==> config.mk <==
export PLATFORM = asap7
export DESIGN_NAME = uart_tx_fifo
export DESIGN_NICKNAME = d
export VERILOG_FILES = /design/src/rtl/uart_tx_fifo.sv
export SDC_FILE = /design/constraint.sdc
export NUM_CORES = 1
export LEC_CHECK = 0
export BUFFER_PORTS_ARGS = -buffer_cell BUFx2_ASAP7_75t_R
export CAP_MARGIN = 15
export CORE_UTILIZATION = 30
export CORNER = TC
export DETAILED_ROUTE_END_ITERATION = 10
export GPL_TIMING_DRIVEN = 0
export PLACE_DENSITY = 0.49
export SETUP_SLACK_MARGIN = 10.0
export SYNTH_ARGS = -nofsm -noshare
export SYNTH_HDL_FRONTEND = slang
export SYNTH_SLANG_ARGS = --single-unit
==> constraint.sdc <==
# times in ps, capacitances in fF
create_clock -name clk -period 487 [get_ports clk]
set_clock_uncertainty 5 [all_clocks]
set_input_delay 48.7 -clock clk [delete_from_list [all_inputs] [get_ports clk]]
set_output_delay 48.7 -clock clk [all_outputs]
set_load 10 [all_outputs]
==> src/rtl/uart_tx_fifo.sv <==
`timescale 1ns/1ps
`default_nettype none
// ============================================================================
// Module  : uart_tx_fifo
// Brief   : Byte FIFO feeding an 8N1 asynchronous serial transmitter (LSB first).
// Revision: 1.0 - initial release
// ============================================================================
module uart_tx_fifo #(
    parameter int CLKS_PER_BIT = 217,
    parameter int FIFO_AW      = 4
) (
    input  logic       clk,
    input  logic       rst,
    input  logic [7:0] i_data,
    input  logic       i_data_v,
    output logic       o_tx,
    output logic       o_busy,
    output logic       o_full,
    output logic       o_overflow
);

    localparam int c_depth  = 1 << FIFO_AW;
    localparam int c_baud_w = (CLKS_PER_BIT > 2) ? $clog2(CLKS_PER_BIT) : 1;
    localparam logic [c_baud_w-1:0] c_baud_last = c_baud_w'(CLKS_PER_BIT - 1);

    localparam logic [1:0] c_st_idle  = 2'd0;
    localparam logic [1:0] c_st_start = 2'd1;
    localparam logic [1:0] c_st_data  = 2'd2;
    localparam logic [1:0] c_st_stop  = 2'd3;

    logic [7:0]         r_mem [c_depth];
    logic [FIFO_AW:0]   r_wr_ptr;
    logic [FIFO_AW:0]   r_rd_ptr;
    logic               r_overflow;

    logic [1:0]         r_state;
    logic [c_baud_w-1:0] r_baud;
    logic [2:0]         r_bit;
    logic [7:0]         r_shift;
    logic               r_tx;

    logic               w_empty;
    logic               w_full;
    logic               w_push;
    logic               w_pop;
    logic               w_baud_done;
    logic [7:0]         w_head;
    logic [1:0]         w_state_nxt;
    logic [c_baud_w-1:0] w_baud_nxt;
    logic [2:0]         w_bit_nxt;
    logic [7:0]         w_shift_nxt;
    logic               w_tx_nxt;

    // Wrap bit distinguishes full from empty when the index bits match.
    assign w_empty = (r_wr_ptr == r_rd_ptr);
    assign w_full  = (r_wr_ptr[FIFO_AW] != r_rd_ptr[FIFO_AW]) &&
                     (r_wr_ptr[FIFO_AW-1:0] == r_rd_ptr[FIFO_AW-1:0]);
    assign w_push  = i_data_v && !w_full;
    assign w_head  = r_mem[r_rd_ptr[FIFO_AW-1:0]];

    always_ff @(posedge clk) begin
        if (w_push) begin
            r_mem[r_wr_ptr[FIFO_AW-1:0]] <= i_data;
        end
    end

    always_ff @(posedge clk) begin
        if (rst) begin
            r_wr_ptr   <= '0;
            r_rd_ptr   <= '0;
            r_overflow <= 1'b0;
        end else begin
            if (w_push) begin
                r_wr_ptr <= r_wr_ptr + 1'b1;
            end
            if (w_pop) begin
                r_rd_ptr <= r_rd_ptr + 1'b1;
            end
            if (i_data_v && w_full) begin
                r_overflow <= 1'b1;
            end
        end
    end

    always_ff @(posedge clk) begin
        if (rst) begin
            r_state <= c_st_idle;
            r_baud  <= '0;
            r_bit   <= '0;
            r_shift <= '0;
            r_tx    <= 1'b1;
        end else begin
            r_state <= w_state_nxt;
            r_baud  <= w_baud_nxt;
            r_bit   <= w_bit_nxt;
            r_shift <= w_shift_nxt;
            r_tx    <= w_tx_nxt;
        end
    end

    assign w_baud_done = (r_baud == c_baud_last);

    // Line level is computed for the next state so o_tx comes straight from a flop.
    always_comb begin
        w_state_nxt = r_state;
        w_baud_nxt  = w_baud_done ? '0 : r_baud + 1'b1;
        w_bit_nxt   = r_bit;
        w_shift_nxt = r_shift;
        w_tx_nxt    = r_tx;
        w_pop       = 1'b0;
        case (r_state)
            c_st_idle: begin
                w_baud_nxt = '0;
                w_tx_nxt   = 1'b1;
                if (!w_empty) begin
                    w_pop       = 1'b1;
                    w_shift_nxt = w_head;
                    w_state_nxt = c_st_start;
                    w_tx_nxt    = 1'b0;
                end
            end
            c_st_start: begin
                if (w_baud_done) begin
                    w_state_nxt = c_st_data;
                    w_bit_nxt   = '0;
                    w_tx_nxt    = r_shift[0];
                end
            end
            c_st_data: begin
                if (w_baud_done) begin
                    w_shift_nxt = r_shift >> 1;
                    if (r_bit == 3'd7) begin
                        w_state_nxt = c_st_stop;
                        w_tx_nxt    = 1'b1;
                    end else begin
                        w_bit_nxt = r_bit + 3'd1;
                        w_tx_nxt  = r_shift[1];
                    end
                end
            end
            c_st_stop: begin
                // Chain straight into the next start bit when data is waiting.
                if (w_baud_done) begin
                    if (!w_empty) begin
                        w_pop       = 1'b1;
                        w_shift_nxt = w_head;
                        w_state_nxt = c_st_start;
                        w_tx_nxt    = 1'b0;
                    end else begin
                        w_state_nxt = c_st_idle;
                        w_tx_nxt    = 1'b1;
                    end
                end
            end
            default: begin
                w_state_nxt = c_st_idle;
                w_tx_nxt    = 1'b1;
            end
        endcase
    end

    assign o_tx       = r_tx;
    assign o_busy     = !w_empty || (r_state != c_st_idle);
    assign o_full     = w_full;
    assign o_overflow = r_overflow;

endmodule
`default_nettype wire

==> results.md, run 1 <==
* Post-Syn Instances at 871
* Worst IR Drop VDD at 3.068 mV
* Total grt overflow at 0
* Layout Cells excl Fill at 1069
* Final setup violation count at 0
* Startpoint Class: flip-flop
* Design Power at 0.001355 W
* Top_reg_cell synth: DFFHQNx1
* Sequential area share after synthesis at 42.22%
* Crit path DAT at 339 ps
* Vias per cell at 7.178
* Nets at between 900 and 1000
* PwrDens at 10810 mW/mm^2
* CTS buffer count at 17
* PortBufs at 14
* Critical path type: reg -> out
* Vias in the first global route at between 6000 and 7000
* Area fraction of the dominant cell type after synthesis at 42.22%
* Async SR Flop Fraction at 0%
* Die Span X at 21.49 um
* Simple logic cell fraction of the synthesized area at 26.21%
* Slew @ Worst Pin at 81.27 ps
* Fin crit share at 80.55%
* Final GP Congestion at 0.5808
* Wire per inst at 2.471 um
* Crit Path Max Fanout at 5
* Total of max-cap violations at 0
* Full die area at 461.9 um^2
* Adder-cell area share of the yosys netlist at 0%
* Setup TNS at 0 ps
* Largest net degree at the start of global routing at 17
* Share of cells above drive strength 1 at about a third
* Area leader, netlist: DFFHQNx1
* Inst Count DP at 1027
* Yosys cell types at 35
* Cell Area, Synth at 114.0 um^2
* Post-synthesis xor/xnor area fraction at 1.842%
* Final core utilization at 33.65%
* Slew Viols, Final at 0
* Outcome: finished clean
* Core area at 372.7 um^2
* Area grow syn2layout at 10.04%
* Unrepaired setup endpoints after global routing: no
* N_diodes at 0
* Static Leak at ~120 nW
* M3 routed WL at 1233 um
* First-pass GRT wire length at 3911 um
* Top Ports at 15
* Max Freq at 2549 MHz
* Post-CTS Setup Inserts at 0
* Initial DRC Count at 183
* Clock transition at the registers of the reported paths at 20 ps
* Initial core utilization at around 31%
* Yosys warning count at 1
* Total global-route track usage at 7.040%
* Routed wl M4 at 138 um
* Row count at 71
* Register bit total from synthesis at 165
* DR pass1 iterations at 4
* Root Driver: BUFx4
* Fill count at between 1500 and 2000
* CTS max path bufs at 2
* Vias at between 7000 and 8000
* H-tree depth at 4
* CTS Sinks at 165
* Class of the worst hold path: in -> reg
* Routed WL at 2641 um
* DRT antenna net count at 0
* Chip Height at 21.49 um
* Area contributors post-synth: DFFHQNx1, NAND2x1, AO21x1, OA21x2, NOR2x1
* Main combinational cell family by area after synthesis: simple AND/OR/NAND/NOR gates
* M2 Routed Length at 1241 um
* R2r setup slk at between 100 and 150 ps
* DP HPWL at 1868 um
* Syn avg cell area at 0.1309 um^2
* Final Hold Fails at 0
* CP required at 433 ps
* Drt drc at 0
* Placed instance area at 119.1 um^2
* Compound-gate portion of the synthesized area at 22.25%
* Worst skew pair latency at 89 ps
* Crit path capture type: output port
* Net count after synthesis at about 880
* Fin crit period at between 300 and 400 ps
* CTS tree: built
* Max-slew headroom at 74.60%
* Fin area at 125.4 um^2
==> state kept, by name, indices dropped and copies added (netlist names), named ones only <==
signal	count
r_wr_ptr	5
r_bit	3
r_shift	8
o_overflow	1
r_mem	128
o_tx	1
r_baud	8
r_rd_ptr	5
r_state	2
==> stage by stage <==
| stage | hold slack, ps | worst slack, ps |
|---|---|---|
| floorplan | 39.39 | 141.2 |
| global placement | 48.27 | 126.3 |
| detailed placement | 48.58 | 126.1 |
| CTS | 3.036 | 90.14 |
| global route | 0.4050 | 81.92 |
| finish | 5.332 | 94.71 |
==> Yosys cell counts, types with 5 or more instances <==
library cell  count
OR3x1            28
OR4x1            14
AND3x1           20
BUFx3            10
AOI22x1          10
OA211x2          34
AO21x2            6
NOR2x1           71
OA21x2           76
OR5x1             5
INVx1            49
XOR2x2            9
OR2x2             7
AND4x1           14
AOI21x1           8
AO21x1           98
NAND2x1         107
BUFx6f           15
BUFx2            44
OAI21x1           9
AND2x2           53
DFFHQNx1        165
==> worst paths after layout <==
| path | start | cells after the start | endpoint |
|---|---|---|---|
| max | r_rd_ptr[0] | 4 | o_busy |
| min | i_data[0] | 3 | r_mem[1][0] |
| max reg2reg | r_rd_ptr[0] | 7 | r_mem[4][2] |
| min reg2reg | o_tx | 1 | o_tx |
==> logic make-up after synthesis <==
| logic type | after synthesis |
|---|---|
| simple gates | 326 |
| compound gates | 248 |
| flops | 165 |
| buf+inv | 119 |
| xor+xnor | 13 |
==> power by group <==
group | switching (W) | internal, W
Combinational | 0.000230 | 0.000213
Sequential | 0.0000447 | 0.000506
Clock | 0.000161 | 0.000200
Total | 0.000436 | 0.000920
==> metal layers <==
| metal | vias to the layer above | part of all wire (%) | track usage [%] |
|---|---|---|---|
| M6 | 0 | 0 | 0 |
| M3 | 286 | 47 | 13.45 |
| M2 | 4332 | 47 | 17.94 |
| M5 | 0 | 1.0 | 1.161 |
| M4 | 27 | 5.2 | 1.775 |
| M7 | - | 0 | 0 |
| M1 | 3028 | - | - |
==> critical path: stages (launching register included) <==
cell      delay, ps
DFFHQNx1         73
XOR2x1           37
OR5x1            65
OR3x1            37
BUFx2            37
==> cells in the final DEF (no fill, tap or decap), types with 4 or more instances in the layout <==
cell type and count:
NAND2x1 107, BUFx6f 15, BUFx3 10, XOR2x2 9, OR3x1 28, AOI22x1 10
AND4x1 14, AO21x1 98, OR5x1 5, INVx1 49, OAI21x1 9, BUFx10 18
NOR2x1 71, INVx3 4, AND3x1 20, OA21x2 76, BUFx2 69, OR4x1 14
BUFx4f 4, OR2x2 7, AND2x2 53, AOI21x1 8, AO21x2 6, DFFHQNx1 165
OA211x2 34
==> area by class of cell <==
type                       count  area, um^2  area share [%]
sequential                   165       48.11           38.36
inverter                      49       2.143           1.709
multi-input combinational    587       57.33           45.71
clock buffer                  23       4.564           3.639
clock inverter                 8      0.9185          0.7324
buffer                        70       6.386           5.092
timing repair buffer          25       1.823           1.453
tap                          142       4.141           3.302
==> timing repair <==
item | in CTS | in global routing
hold buffers | 11 | 0
gates resized for setup | 0 | 0
hold endpoints to repair | 52 | 0
Note: power is estimated with default switching activity, not from simulation.
==> inputs of run 2 (changes only) <==
ABC_AREA = 1   (was unset)
clock period = 407 ps   (was 487 ps; I/O delays follow)
==> results.md, run 2 <==
* Outcome: finished clean
* Clock transition at the registers of the reported paths at 18 ps
* Total global-route track usage at 7.813%
* Total of max-cap violations at 0
* DP HPWL at 2421 um
* Class of the worst hold path: in -> reg
* CP required at 361 ps
* Commonest non-fill, non-tap cell in the layout: OAI21x1
* Vias at 8959
* WP buf/inv at 1
* Static Leak at 133.8 nW
* Slew @ Worst Pin at 139.9 ps
* Top_reg_cell synth: DFFHQNx1
* Die Span X at 23.20 um
* CP delay by family, top: flip-flops
* Total grt overflow at 0
* Root Driver: BUFx4
* Final GP Congestion at 0.5888
* Initial DRC Count at 131
* Max Freq at ~2800 MHz
* Share of cells above drive strength 1 at between 10% and 20%
* Fill count at ~2200
* M2 Routed Length at approximately 1500 um
* Crit Path Max Fanout at 5
* H-tree depth at 4
* Area leader, netlist: DFFHQNx1
* Area contributors post-synth: DFFHQNx1, OAI21x1, AOI21x1, NAND2x1, INVx1
* Post-CTS Setup Inserts at 0
* CTS buffer count at 17
* Worst hold stages at 4
* M3 routed WL at 1634 um
* Drt drc at 0
* Commonest cells post-synth: OAI21x1, INVx1, DFFHQNx1, NAND2x1, AOI21x1
* CP Depth at 5
* Final hold slack at 13.48 ps
* Crit-path slowest cell: DFFHQNx1
* Cell Area, Synth at 134.8 um^2
* Placed instance area at 140.3 um^2
* Critical path type: reg -> out
* CTS tree: built
* Initial core utilization at 30.24%
* Core area at 445.8 um^2
* Fin crit share at between 80% and 90%
* Nets at 1146
* Area grow syn2layout at 9.366%
* Yosys warning count at 1
* Setup ws final at 55.40 ps
* PortBufs at 13
* Vias in the first global route at 7982
* N_diodes at 0
* CTS Sinks at 165
* Net count after synthesis at 1101
* Startpoint Class: flip-flop
* Area fraction of the dominant cell type after synthesis at a little over a third
* Post-Syn Instances at about 1100
* Largest net degree at the start of global routing at 17
* Most frequent cells in the layout: OAI21x1, INVx1, DFFHQNx1
* DRT antenna net count at 0
* Full die area at 538.2 um^2
* Yosys cell types at 29
* Slowest stage delay, CP at roughly 74 ps
* Fin crit period at roughly 350 ps
* Fin area at 147.4 um^2
* Routed WL at 3349 um
* Max reg flops at 128
* PwrDens at 11550 mW/mm^2
* Unrepaired setup endpoints after global routing: no
* Slew Viols, Final at 0
* Routed wl M4 at ~170 um
* Wire per inst at 2.568 um
* Crit path capture type: output port
* Setup TNS at 0 ps
* CTS max path bufs at 2
* Worst IR Drop VDD at 5.865 mV
* DR pass1 iterations at 3
* Crit path DAT at 306 ps
* Syn avg cell area at 0.1237 um^2
* Vias per cell at 6.870
* Top Ports at 15
* Count leader, synth: OAI21x1
* Register bit total from synthesis at 165
* Row count at 78
* Chip Height at 23.20 um
* Async SR Flop Fraction at 0%
* Max-slew headroom at 56.27%
* Worst Reg-to-Reg Cells at 11
* Sequential area share after synthesis at a little over a third
* Place WS at 75.53 ps
* Final setup violation count at 0
* Final Hold Fails at 0
* CP cell instances: XOR2x2 -> NOR2x1 -> NAND3x1 -> OR3x1 -> BUFx2
* Worst skew pair latency at slightly below 90 ps
* First-pass GRT wire length at 4930 um
-- run 2: through the flow --
stage	std cells	power, W	util, %
3_3_place_gp	1259	0.001227	31.48
2_1_floorplan	1090	0.001126	-
4_1_cts	1304	0.001716	33.07
6_report	1304	0.001704	33.07
5_1_grt	1304	0.001763	33.07
3_5_place_dp	1259	0.001229	31.48
-- run 2: path summary, 6_finish.rpt --
kind | startpoint | to | slack [ps]
worst max-delay path | r_rd_ptr[3] | o_busy | 55
worst min-delay path | i_data[7] | r_mem[1][7] | 13
worst max register to register | flip-flop | r_shift[1] | 73
worst min register to register | o_tx | o_tx | 50
-- run 2: cell type report --
cell class | count | area, um^2 | share of cell area, %
Multi-Input combinational cell | 673 | 72.86 | 49.41
Sequential cell | 165 | 48.11 | 32.63
Inverter | 185 | 8.267 | 5.607
Timing Repair Buffer | 26 | 1.895 | 1.285
Clock inverter | 6 | 0.5249 | 0.3560
Clock buffer | 26 | 5.657 | 3.837
Buffer | 67 | 5.584 | 3.787
Tap cell | 156 | 4.549 | 3.085
-- run 2: report_power, final --
part / switching (W) / internal (W) / total [W]
logic: 0.000407 / 0.000194 / 0.000601
clock network: 0.000198 / 0.000297 / 0.000495
registers: 0.0000295 / 0.000578 / 0.000607
-- run 2: cells by family (layout without fill, tap and decap cells) --
family / Yosys count / after routing / share of synthesized area [%]
DFF: 165 / 165 / 35.69
and+or+nand+nor: 227 / 227 / 15.69
buffers and inverters: 252 / 310 / 10.27
xor gates and xnor gates: 13 / 13 / 1.590
AOI/OAI and AO/OA: 433 / 433 / 36.76
-- run 2: tightest hold or removal path: cells and delay by family --
kind                   cells  cell delay (ps)
AOI/OAI and AO/OA          1               14
buffers and inverters      3               65
-- run 2: what timing repair did --
item | in CTS | in global routing
endpoints found under the hold margin | 53 | 0
gates resized for setup | 0 | 0
hold buffers | 13 | 0
-- run 2: routing by layer --
layer  share of wire, %  vias up  global-route usage (%)
M3                   49      259                   15.48
M6                    0        0                       0
M4                  5.1       29                   1.996
M2                   45     5102                   19.33
M7                    0        -                       0
M5                 0.93        2                   1.133
M1                    -     3567                       -
==> inputs of run 3 (changes only) <==
CELL_PAD_IN_SITES_DETAIL_PLACEMENT = 2   (was unset)
CELL_PAD_IN_SITES_GLOBAL_PLACEMENT = 2   (was unset)
CORE_UTILIZATION = 42   (was 30)
PLACE_DENSITY = 0.85   (was 0.49)
==> results.md, run 3 (synthesized netlist as in run 2, its figures left out) <==
* Unrepaired setup endpoints after global routing: no
* PortBufs at 13
* Routed WL at 3424 um
* Total grt overflow at 0
* Fin crit period at 351.7 ps
* Outcome: finished clean
* Full die area at approximately 400 um^2
* Setup TNS at 0 ps
* Worst Reg-to-Reg Cells at 9
* Initial core utilization at 42.33%
* Static Leak at 133.5 nW
* Startpoint Class: flip-flop
* Row count at 66
* Crit path DAT at 306 ps
* Max-slew headroom at 55.43%
* Vias in the first global route at 8936
* Max Freq at 2843 MHz
* Die Span X at 19.92 um
* Share of cells above drive strength 1 at roughly 17%
* CTS Sinks at roughly 170
* Largest net degree at the start of global routing at 17
* Fin crit share at about 86%
* Final Hold Fails at 0
* Placed instance area at 139.6 um^2
* Drt drc at 0
* Top Ports at 15
* CTS tree: built
* H-tree depth at 4
* Reg2reg end: r_shift[4]
* Final setup violation count at 0
* Total global-route track usage at a little over a tenth
* Root Driver: BUFx4
* CTS buffer count at 17
* Final GP Congestion at 0.5700
* Slew @ Worst Pin at 142.6 ps
* Worst skew pair latency at 89 ps
* Fill count at 2030
* PwrDens at around 12000 mW/mm^2
* Critical path type: reg -> out
* DP HPWL at roughly 2500 um
* M3 routed WL at 1763 um
* Routed wl M4 at 233 um
* Worst IR Drop VDD at between 3 and 4 mV
* Commonest non-fill, non-tap cell in the layout: OAI21x1
* Nets at 1143
* CP required at roughly 360 ps
* First-pass GRT wire length at about 5100 um
* N_diodes at 0
* Clock transition at the registers of the reported paths at 20 ps
* Fin area at 146.4 um^2
* Critical path endpoint: o_busy
* Class of the worst hold path: in -> reg
* Wire per inst at ~2.7 um
* Vias per cell at 7.310
* Vias at 9320
* CTS max path bufs at 2
* Total of max-cap violations at 0
* DR pass1 iterations at 3
* DRT antenna net count at 0
* R2r setup slk at 78 ps
* Max reg flops at roughly 130
* M2 Routed Length at 1386 um
* Crit path capture type: output port
* Core area at 318.5 um^2
* Slew Viols, Final at 0
* Chip Height at between 15 and 20 um
* Area grow syn2layout at 8.554%
* Critical path startpoint: r_rd_ptr[3]
* Most frequent cells in the layout: OAI21x1, INVx1, DFFHQNx1
* Crit Path Max Fanout at 5
* Initial DRC Count at ~120
-- run 3: worst min-delay path by stage --
| stage | slack [ps] | cells after the start | endpoint | from |
|---|---|---|---|---|
| 6_report | 1 | 3 | r_mem[5][4] | i_data[4] |
| 5_1_grt | 0.4 | 3 | r_mem[5][4] | i_data[4] |
| 4_1_cts | 0.1 | 3 | r_mem[4][2] | i_data[2] |
| 3_5_place_dp | 50 | 1 | o_tx | o_tx |
| 3_3_place_gp | 49 | 1 | o_tx | o_tx |
| 2_1_floorplan | 47 | 1 | o_tx | o_tx |
-- run 3: area by class of cell --
class	count	area, um^2	area share (%)
inverter	185	8.267	5.649
sequential	165	48.11	32.88
buffer	67	5.584	3.816
tap	132	3.849	2.630
clock inverter	7	0.6124	0.4184
timing repair buffer	23	1.677	1.146
clock buffer	23	5.395	3.686
multi-input combinational	673	72.86	49.78
-- run 3: critical path, stage by stage (launching register included) --
cell and delay (ps):
DFFHQNx1 75, XOR2x2 40, NOR2x1 16, NAND3x1 19, OR3x1 31, BUFx2 36
-- run 3: power breakdown --
part / internal (W) / total, W / switching [W]
registers: 0.000577 / 0.000608 / 0.0000304
clock network: 0.000291 / 0.000485 / 0.000194
logic: 0.000194 / 0.000602 / 0.000408
-- run 3: repair_timing --
item / CTS / global route
endpoints found under the hold margin: 23 / 13
hold buffers: 6 / 4
setup buffers: 0 / 0
resized for setup: 0 / 0
-- run 3: layer usage --
metal  part of all wire, %  GRT usage [%]
M7                       0              0
M3                      51          23.34
M5                     1.2          1.615
M2                      40          25.62
M4                     6.8          1.857
M6                       0              0
-- run 3: metrics by stage --
step	utilization (%)	instances	power, W	setup slack (ps)	hold slack [ps]
finish	45.95	1275	0.001695	55.28	1.165
detailed placement	43.83	1235	0.001226	83.59	49.53
CTS	45.86	1271	0.001703	50.13	0.1230
global route	45.95	1275	0.001746	39.64	0.4423
global placement	43.83	1235	0.001217	84.39	48.86
floorplan	-	1090	0.001126	129.6	47.11
